<file path="config.mk">
export PLATFORM = ihp-sg13g2
export DESIGN_NAME = cmd_in_sched
export DESIGN_NICKNAME = d
export VERILOG_FILES = /design/src/rtl/OmpSsManager.sv /design/src/rtl/rr_find_first.sv /design/src/rtl/cmd_in_sched.sv
export SDC_FILE = /design/constraint.sdc
export NUM_CORES = 1
export LEC_CHECK = 0
export BUFFER_PORTS_ARGS = -buffer_cell sg13g2_buf_2
export CORE_ASPECT_RATIO = 1.25
export CORE_MARGIN = 22
export CORE_UTILIZATION = 25
export CTS_BUF_LIST = sg13g2_buf_4 sg13g2_buf_8
export DETAILED_ROUTE_END_ITERATION = 7
export PLACE_DENSITY_LB_ADDON = 0.08
export SETUP_SLACK_MARGIN = 0.5
export SYNTH_ARGS = -nofsm -noshare
export SYNTH_HDL_FRONTEND = slang
export SYNTH_HIERARCHICAL = 1
export SYNTH_SLANG_ARGS = --single-unit
</file>
<file path="constraint.sdc">
create_clock -name clk -period 1.9 [get_ports clk]
set_input_delay 0.19 -clock clk [delete_from_list [all_inputs] [get_ports clk]]
set_output_delay 0.19 -clock clk [all_outputs]
set_load 0.05 [all_outputs]
</file>
<file path="src/rtl/OmpSsManager.sv">
// Shared types and constants for the OmpSs manager command-in path.
package OmpSsManager;

   localparam int DEFAULT_MAX_ACCS     = 16;
   localparam int GRANT_ID_W           = $clog2(DEFAULT_MAX_ACCS);
   localparam int DEFAULT_STARVE_LIMIT = 4;
   localparam int STARVE_CNT_W         = 4;

   typedef enum logic [1:0] {
      SCHED_IDLE,
      SCHED_SELECT,
      SCHED_OFFER,
      SCHED_WAIT_DONE
   } sched_state_t;

   // One grant handed to the command-in dispatcher.
   typedef struct packed {
      logic [GRANT_ID_W-1:0] acc_id;
      logic                  is_int;
   } sched_grant_t;

endpackage

</file>
<file path="src/rtl/rr_find_first.sv">
// Rotating find-first-set: returns the first set bit of mask at or above
// ptr, wrapping around modulo WIDTH.
module rr_find_first #(
   parameter  int WIDTH = 16,
   localparam int IDX_W = (WIDTH > 1) ? $clog2(WIDTH) : 1
) (
   input  logic [WIDTH-1:0] mask,
   input  logic [IDX_W-1:0] ptr,
   output logic             found,
   output logic [IDX_W-1:0] idx
);

   logic [IDX_W-1:0] pos;

   // Scan from the farthest offset down so the one nearest ptr wins last.
   always_comb begin
      // NOTE: every output of a combinational block gets a default first so no latch is inferred.
      found = 1'b0;
      idx   = '0;
      pos   = '0;
      for (int k = WIDTH - 1; k >= 0; k--) begin
         pos = IDX_W'((int'(ptr) + k) % WIDTH);
         if (mask[pos]) begin
            found = 1'b1;
            idx   = pos;
         end
      end
   end

endmodule

</file>
<file path="src/rtl/cmd_in_sched.sv">
// Command-in scheduler: picks the next accelerator and queue class
// (host or internal) for the command-in dispatcher, owns the availability
// and internal-not-empty bitmaps, and bounds starvation of host queues.
module cmd_in_sched
   import OmpSsManager::*;
#(
   parameter  int MAX_ACCS     = DEFAULT_MAX_ACCS,
   parameter  int STARVE_LIMIT = DEFAULT_STARVE_LIMIT,
   localparam int ACC_BITS     = $clog2(MAX_ACCS)
) (
   input  logic                clk,
   input  logic                rstn,
   input  logic                acc_avail_wr,
   input  logic [ACC_BITS-1:0] acc_avail_wr_address,
   input  logic                sched_queue_nempty_write,
   input  logic [ACC_BITS-1:0] sched_queue_nempty_address,
   output logic                grant_valid,
   input  logic                grant_ready,
   output logic [ACC_BITS-1:0] grant_acc_id,
   output logic                grant_int,
   input  logic                done_valid,
   input  logic                done_sent,
   input  logic                done_blocks,
   input  logic                done_int_empty,
   output logic                busy
);

   sched_state_t            state_q, state_d;
   logic [MAX_ACCS-1:0]     acc_avail_q, acc_avail_d;
   logic [MAX_ACCS-1:0]     int_nempty_q, int_nempty_d;
   logic [ACC_BITS-1:0]     rr_int_ptr_q, rr_ext_ptr_q;
   logic [STARVE_CNT_W-1:0] starve_cnt_q;
   sched_grant_t            grant_q;
   logic                    ext_seen_q;   // a host candidate was passed over

   logic                    int_found, ext_found;
   logic [ACC_BITS-1:0]     int_idx, ext_idx;
   logic [MAX_ACCS-1:0]     int_mask;
   logic                    pick_int, any_cand, done_acc;
   logic [ACC_BITS-1:0]     grant_id, next_ptr;

   assign int_mask = int_nempty_q & acc_avail_q;

   rr_find_first #(.WIDTH(MAX_ACCS)) u_int_ff (
      .mask  (int_mask),
      .ptr   (rr_int_ptr_q),
      .found (int_found),
      .idx   (int_idx)
   );

   rr_find_first #(.WIDTH(MAX_ACCS)) u_ext_ff (
      .mask  (acc_avail_q),
      .ptr   (rr_ext_ptr_q),
      .found (ext_found),
      .idx   (ext_idx)
   );

   assign pick_int = int_found & ((int'(starve_cnt_q) < STARVE_LIMIT) | ~ext_found);
   assign any_cand = int_found | ext_found;
   assign done_acc = (state_q == SCHED_WAIT_DONE) & done_valid;
   assign grant_id = ACC_BITS'(grant_q.acc_id);
   assign next_ptr = (grant_id == ACC_BITS'(MAX_ACCS - 1)) ? '0 : grant_id + ACC_BITS'(1);

   assign grant_acc_id = grant_id;
   assign grant_int    = grant_q.is_int;

   // Bitmap next-state: clears from the accepted done, sets from notifications; set wins.
   always_comb begin
      acc_avail_d  = acc_avail_q;
      int_nempty_d = int_nempty_q;
      if (done_acc && done_sent && done_blocks)
         acc_avail_d[grant_id] = 1'b0;
      if (done_acc && grant_q.is_int && done_int_empty)
         int_nempty_d[grant_id] = 1'b0;
      if (acc_avail_wr)
         acc_avail_d[acc_avail_wr_address] = 1'b1;
      if (sched_queue_nempty_write)
         int_nempty_d[sched_queue_nempty_address] = 1'b1;
   end

   // FSM state register.
   always_ff @(posedge clk) begin
      // NOTE: sequential state uses non-blocking assignments so every flop samples pre-edge values.
      if (!rstn) state_q <= SCHED_IDLE;
      else       state_q <= state_d;
   end

   // FSM next-state logic.
   always_comb begin
      state_d = state_q;
      case (state_q)
         SCHED_IDLE:      state_d = SCHED_SELECT;
         SCHED_SELECT:    if (any_cand) state_d = SCHED_OFFER;
         SCHED_OFFER:     if (grant_ready) state_d = SCHED_WAIT_DONE;
         SCHED_WAIT_DONE: if (done_valid) state_d = SCHED_IDLE;
         default:         state_d = SCHED_IDLE;
      endcase
   end

   // FSM outputs.
   always_comb begin
      grant_valid = (state_q == SCHED_OFFER);
      busy        = (state_q == SCHED_OFFER) || (state_q == SCHED_WAIT_DONE);
   end

   // Bitmaps, grant register, round-robin pointers and starvation counter.
   always_ff @(posedge clk) begin
      if (!rstn) begin
         acc_avail_q  <= '1;
         int_nempty_q <= '0;
         rr_int_ptr_q <= '0;
         rr_ext_ptr_q <= '0;
         starve_cnt_q <= '0;
         grant_q      <= '0;
         ext_seen_q   <= 1'b0;
      end else begin
         acc_avail_q  <= acc_avail_d;
         int_nempty_q <= int_nempty_d;
         if (state_q == SCHED_SELECT && any_cand) begin
            grant_q.acc_id <= GRANT_ID_W'(pick_int ? int_idx : ext_idx);
            grant_q.is_int <= pick_int;
            ext_seen_q     <= ext_found;
         end
         if (done_acc) begin
            if (grant_q.is_int) begin
               rr_int_ptr_q <= next_ptr;
               if (ext_seen_q && starve_cnt_q != '1)
                  starve_cnt_q <= starve_cnt_q + STARVE_CNT_W'(1);
            end else begin
               // Advances even when nothing was sent so empty host queues do not pin the pointer.
               rr_ext_ptr_q <= next_ptr;
               starve_cnt_q <= '0;
            end
         end
      end
   end

endmodule

</file>
==> impl_metrics.toml, run 1 <==
[yosys]
synth.distinct_cells = 39
ys_top_cells_by_area = "dfrbpq_1 (18%), mux4_1 (14%), mux2_1 (7.5%)"
netlist_area_sq_um = 13900
synth_top_cell_by_area = "dfrbpq_1"
ys_seq_area_frac = 0.184
ys_warn_count = 5
ys_ff_latch = 52
syn_area_per_cell_sq_um = 14.8
syn_inst = 940
synth_top_area_frac = 0.184

[drt]
drtAntennaViolNets = 0
wl_mm = 43.1
drc = 0
via_per_inst = 6.13
avgRoutedWirePerCell_microns = 30.7
vias = 8603
first_pass_iters = 4
drt_iter0_drc = 545

[layout]
num-nets-final = 1417
num-fill-cells = 3850
layout_commonest_cell = "buf_1"
final_cell_mix = "buf_1 (353), o21ai_1 (93), nand2_1 (77), a21oi_1 (76), buf_2 (74)"
drive_above_1_share = 0.176
stdcell_area_sq_um = 17600
area_growth_pct = 26.9
insertedDiodeCount = 0

[place]
hpwl_mm = 36.6
placed_cell_area_sq_um = 16400
portBuffers = 23
gp_congestion = 0.494

[global_routing]
grtUsageTotal = 0.0728
gr-max-usage-layer = "Metal2"
use_metal2 = 0.198
use_metal3 = 0.104
grt.metal4_usage = 0
overflow = 0
grt_pass1_vias = 8927
grt_max_degree = 9
antenna_found_initial = 0
grt_pass1_wl_mm = 64.2

[die]
taps = 0
die_x_microns = 255
coreArea_sq_um = 54800
die_height_microns = 307
dieArea_sq_um = 78300
ios = 24
placementRows = 69
initial_core_util = 0.253

[timing]
max_slew_margin = 0.853
finalSetupViolCount = 8
hold_viol = 0
grt_setup_unrepaired = "yes"
finClkSkew_ns = 0.00378
worstMarginPinSlew_ns = 0.369
setup_slack_ns = -0.222
holdWs_ns = 0.210
drv_slew = 0
finalCriticalPeriod_ns = 2.12
drv_fanout = 0
fmax_mhz = 471
fin_crit_sh = 1.12

[pwr]
power.density_nw_per_um2 = 166
power.leakage_nw = 2390
irDropWorstVdd_mv = 3.22
power.total_mw = 2.91

[clocking]
cts_buffers = 9
clk_pin_slew_worst_paths_ns = 0.04
h-tree-depth = 3
clockRootBuffer = "buf_8"
tritoncts = "done"
cts_sinks = 52
cts_hold_buf = 0
clk_path_buf_depth = 2
insertion_delay_ns = 0.18

[critical_path]
crit_arrival_ns = 2.19
cp.required_ns = 1.96
startpoint = "acc_avail_q[2]"
path_class = "flip-flop to flip-flop"
r2r-end = "grant_acc_id[1]"
cp-endpoint = "grant_acc_id[1]"
crit_fanout = 4
cp-start-kind = "flip-flop"
cp-end-kind = "flip-flop"
r2r_cells = 15
reg2reg_setup_slack_ns = -0.22
r2r_start = "acc_avail_q[2]"

[worst_hold_path]
holdCritPathClass = "input port to flip-flop"

[run_status]
status = "finished with violations"
violations = "setup timing"

[run]
drv_cap = 0
[through the flow]
step                      std cells   util  setup WS, ns  TNS, ns
final                          1404  0.321        -0.222    -1.12
after global routing           1404  0.321        -0.400    -2.66
after CTS                      1384  0.316        -0.201    -1.10
after detailed placement       1323  0.299        -0.376    -2.16
after global placement         1323  0.299        -0.352    -2.23
after floorplan                 991      -       -0.0770   -0.425
[synthesized netlist by cell type (all sizes together)]
cell type  count
and4           4
mux4          52
a21oi         83
a221oi        15
o21ai         93
nand3         39
and3          11
nor2          74
a22oi         19
buf           77
nor2b         13
or2            5
nor3          30
a21o          26
nand3b         1
or3           11
nand4         11
xnor2         21
dfrbpq        52
nand2         85
nor4          21
xor2           3
nand2b        20
inv           47
tiehi          1
mux2          89
and2          37
[cell type report]
cell class | instances | area [sq um] | share of cell area
repair buffers | 475 | 4330 | 0.246
clock buffers | 9 | 212 | 0.0121
tie cells | 52 | 377 | 0.0214
multi-input cells | 763 | 9810 | 0.557
flip-flops and latches | 52 | 2580 | 0.147
clock inverters | 6 | 32.7 | 0.00186
inverters | 47 | 263 | 0.0149
[how the worst min path moves through the flow]
stage | depth (start not counted) | to | slack, ns | startpoint
finish | 3 | state_q[0] | 0.21 | grant_ready
global route | 2 | rr_int_ptr_q[2] | 0.20 | rstn
CTS | 3 | state_q[0] | 0.19 | grant_ready
detailed placement | 2 | starve_cnt_q[0] | 0.32 | starve_cnt_q[0]
global placement | 2 | starve_cnt_q[0] | 0.31 | starve_cnt_q[0]
floorplan | 2 | int_nempty_q[14] | 0.28 | int_nempty_q[14]
[power by group]
group | internal [mW] | switching (mW)
clock | 0.359 | 0.301
combinational | 0.341 | 0.391
sequential | 1.48 | 0.0406
[registers in the layout (all words and copies together), names as in the netlist]
register,flops
acc_avail_q,16
ext_seen_q,1
starve_cnt_q,4
grant_int,1
rr_int_ptr_q,4
rr_ext_ptr_q,4
grant_acc_id,4
int_nempty_q,16
state_q,2
[repair_timing]
item                       in CTS  in global routing
resized for setup              78                 20
setup endpoints to repair       8                  9
pin swaps                      30                 18
setup buffers                  46                 20
[per-layer routing]
layer | share of wire | wire length, microns | vias up
Metal2 | 0.57 | 24500 | 4007
Metal5 | 0.00081 | 35 | -
Metal1 | - | - | 4409
Metal4 | 0.032 | 1400 | 4
Metal3 | 0.40 | 17100 | 183
[kinds of logic after synthesis]
family                    Yosys count  synth area share
xor gates and xnor gates           24            0.0251
DFF                                52             0.184
other                               1          0.000523
AOI/OAI and AO/OA                 236             0.171
and+or+nand+nor                   362             0.234
buffers and inverters             124             0.122
muxes                             141             0.263
[worst max-delay path, cell delays in order (launching register included)]
cell      delay (ns)
dfrbpq_2        0.21
buf_8           0.09
and2_2          0.09
buf_2           0.08
mux4_1          0.28
buf_1           0.10
buf_1           0.06
mux2_1          0.11
mux2_2          0.17
nor4_2          0.14
nor2_1          0.06
a221oi_1        0.19
o21ai_1         0.12
a21o_1          0.14
o21ai_1         0.11
a21oi_1         0.08
(Power assumes the default switching activity.)
==> run 2, diff against run 1 <==
--- a/config.mk
+++ b/config.mk
@@ -13,6 +13,7 @@
 export DETAILED_ROUTE_END_ITERATION = 7
 export PLACE_DENSITY_LB_ADDON = 0.08
 export SETUP_SLACK_MARGIN = 0.5
+export SKIP_LAST_GASP = 1
 export SYNTH_ARGS = -nofsm -noshare
 export SYNTH_HDL_FRONTEND = slang
 export SYNTH_HIERARCHICAL = 1
==> run 2 against run 1 <==
  * The flow still finishes with violations (setup timing)
  * Clock power barely moved
  * Power shrank 0.10%
  * Core utilization about the same
  * Sequential share of layout area hardly changed
  * Clock-buffer cell count did not move
  * Combinational power hardly changed
  * Flip-flop and latch count is the same
==> impl_metrics.toml, run 2 (synthesis results as in run 1) <==
[run_status]
status = "finished with violations"
violations = "setup timing"

[layout]
reg_top3 = "acc_avail_q (16), int_nempty_q (16)"
drive_above_1_share = 0.175
layout_commonest_cell = "buf_1"
regArea_sq_um = 2580
stdcell_area_sq_um = 17600
num-nets-final = 1417
area_growth_pct = 26.8
multi_input_area_sq_um = 9810
insertedDiodeCount = 0
fin_cells = 1404
num-fill-cells = 3850
final_cell_mix = "buf_1 (353), o21ai_1 (93), nand2_1 (77), a21oi_1 (76), buf_2 (75)"

[place]
hpwl_mm = 36.6
portBuffers = 23
gp_congestion = 0.494
placed_cell_area_sq_um = 16400
dp.cells = 1323
dp_slack_ns = -0.376

[critical_path]
cp-end-kind = "flip-flop"
cpPeakStageDelay_ns = 0.27
crit_chain = "buf_8 -> and2_2 -> buf_2 -> mux4_1 -> buf_1 -> buf_1 -> mux2_1 -> mux2_2 -> nor4_2 -> nor2_1 -> a221oi_1 -> o21ai_1 -> a21o_1 -> o21ai_1 -> a21oi_1"
slowest_stage = "mux4_1"
cp.required_ns = 1.96
path_class = "flip-flop to flip-flop"
reg2reg_setup_slack_ns = -0.22
crit_fanout = 4
crit_arrival_ns = 2.18
cp-start-kind = "flip-flop"

[clocking]
insertion_delay_ns = 0.18
tritoncts = "done"
cts_hold_buf = 0
h-tree-depth = 3
clockRootBuffer = "buf_8"
cts_sinks = 52
clk_pin_slew_worst_paths_ns = 0.03
cts_buffers = 9
clk_path_buf_depth = 2

[global_routing]
grt_pass1_vias = 8927
overflow = 0
grtUsageTotal = 0.0728
grt_max_degree = 9
antenna_found_initial = 0
grt_pass1_wl_mm = 64.2

[die]
initial_core_util = 0.253
die_x_microns = 255
die_height_microns = 307
taps = 0
coreArea_sq_um = 54800
dieArea_sq_um = 78300
placementRows = 69
ios = 24

[timing]
fin_setup_tns_ns = -1.13
finalSetupViolCount = 8
finClkSkew_ns = 0.00349
worstMarginPinSlew_ns = 0.353
drv_slew = 0
fmax_mhz = 472
holdWs_ns = 0.209
finalCriticalPeriod_ns = 2.12
max_slew_margin = 0.859
drv_fanout = 0
fin_crit_sh = 1.11
hold_viol = 0
setup_slack_ns = -0.218
grt_setup_unrepaired = "yes"

[drt]
highest_layer = "Metal5"
routed-wl-metal4_mm = 1.33
drtAntennaViolNets = 0
drt-metal2-wl_mm = 24.5
wl_mm = 43.0
first_pass_iters = 5
drt_iter0_drc = 549
avgRoutedWirePerCell_microns = 30.7
via_per_inst = 6.16
drc = 0
metal3WireLength_mm = 17.2
vias = 8652

[run]
drv_cap = 0

[worst_hold_path]
holdCritPathClass = "input port to flip-flop"

[pwr]
power.leakage_nw = 2390
irDropWorstVdd_mv = 3.22
power.density_nw_per_um2 = 166
[run 2: changes by cell type in the layout (fill, tap and decap cells not counted)]
cell,previous run,this run
buf_8,46,45
buf_2,74,75
nor2_1,67,68
nor2_2,7,6
[run 2: timing repair]
item                                    4_1_cts  5_1_grt
endpoints found under the setup margin        8        9
resized for setup                            76       20
pin swaps                                    30       17
setup buffers                                46       20
[run 2: metal layers]
metal	track usage	vias up
Metal1	-	4406
Metal2	0.198	4046
Metal3	0.104	193
Metal4	0	7
Metal5	0	-
[run 2: power breakdown]
| group | internal [mW] | switching (mW) |
|---|---|---|
| combinational | 0.341 | 0.390 |
| clock | 0.359 | 0.300 |
| sequential | 1.48 | 0.0411 |
[run 2: area by class of cell]
| cell class | instances | area share |
|---|---|---|
| Multi-Input combinational cell | 763 | 0.558 |
| Timing Repair Buffer | 475 | 0.245 |
| Sequential cell | 52 | 0.147 |
| Tie cell | 52 | 0.0215 |
| Inverter | 47 | 0.0150 |
| Clock buffer | 9 | 0.0121 |
| Clock inverter | 6 | 0.00186 |
[run 2: final timing paths]
kind                     endpoint             from  cells past startpoint
setup / recovery  grant_acc_id[1]   acc_avail_q[2]                     15
hold / removal         state_q[0]      grant_ready                      3
setup reg to reg  grant_acc_id[1]   acc_avail_q[2]                     15
hold reg to reg   starve_cnt_q[0]  starve_cnt_q[0]                      2
[run 2: metrics by stage]
step	total power, mW	utilization
after floorplan	1.98	-
after detailed placement	2.21	0.299
after CTS	2.92	0.315
final	2.91	0.321
after global routing	3.05	0.321
after global placement	2.22	0.299
[run 2: critical path, delay by kind of cell (launching register included)]
kind,cells,cell delay (ns)
compound gates,5,0.64
mux,3,0.54
buf+inv,4,0.33
simple gates,3,0.29
flops,1,0.21
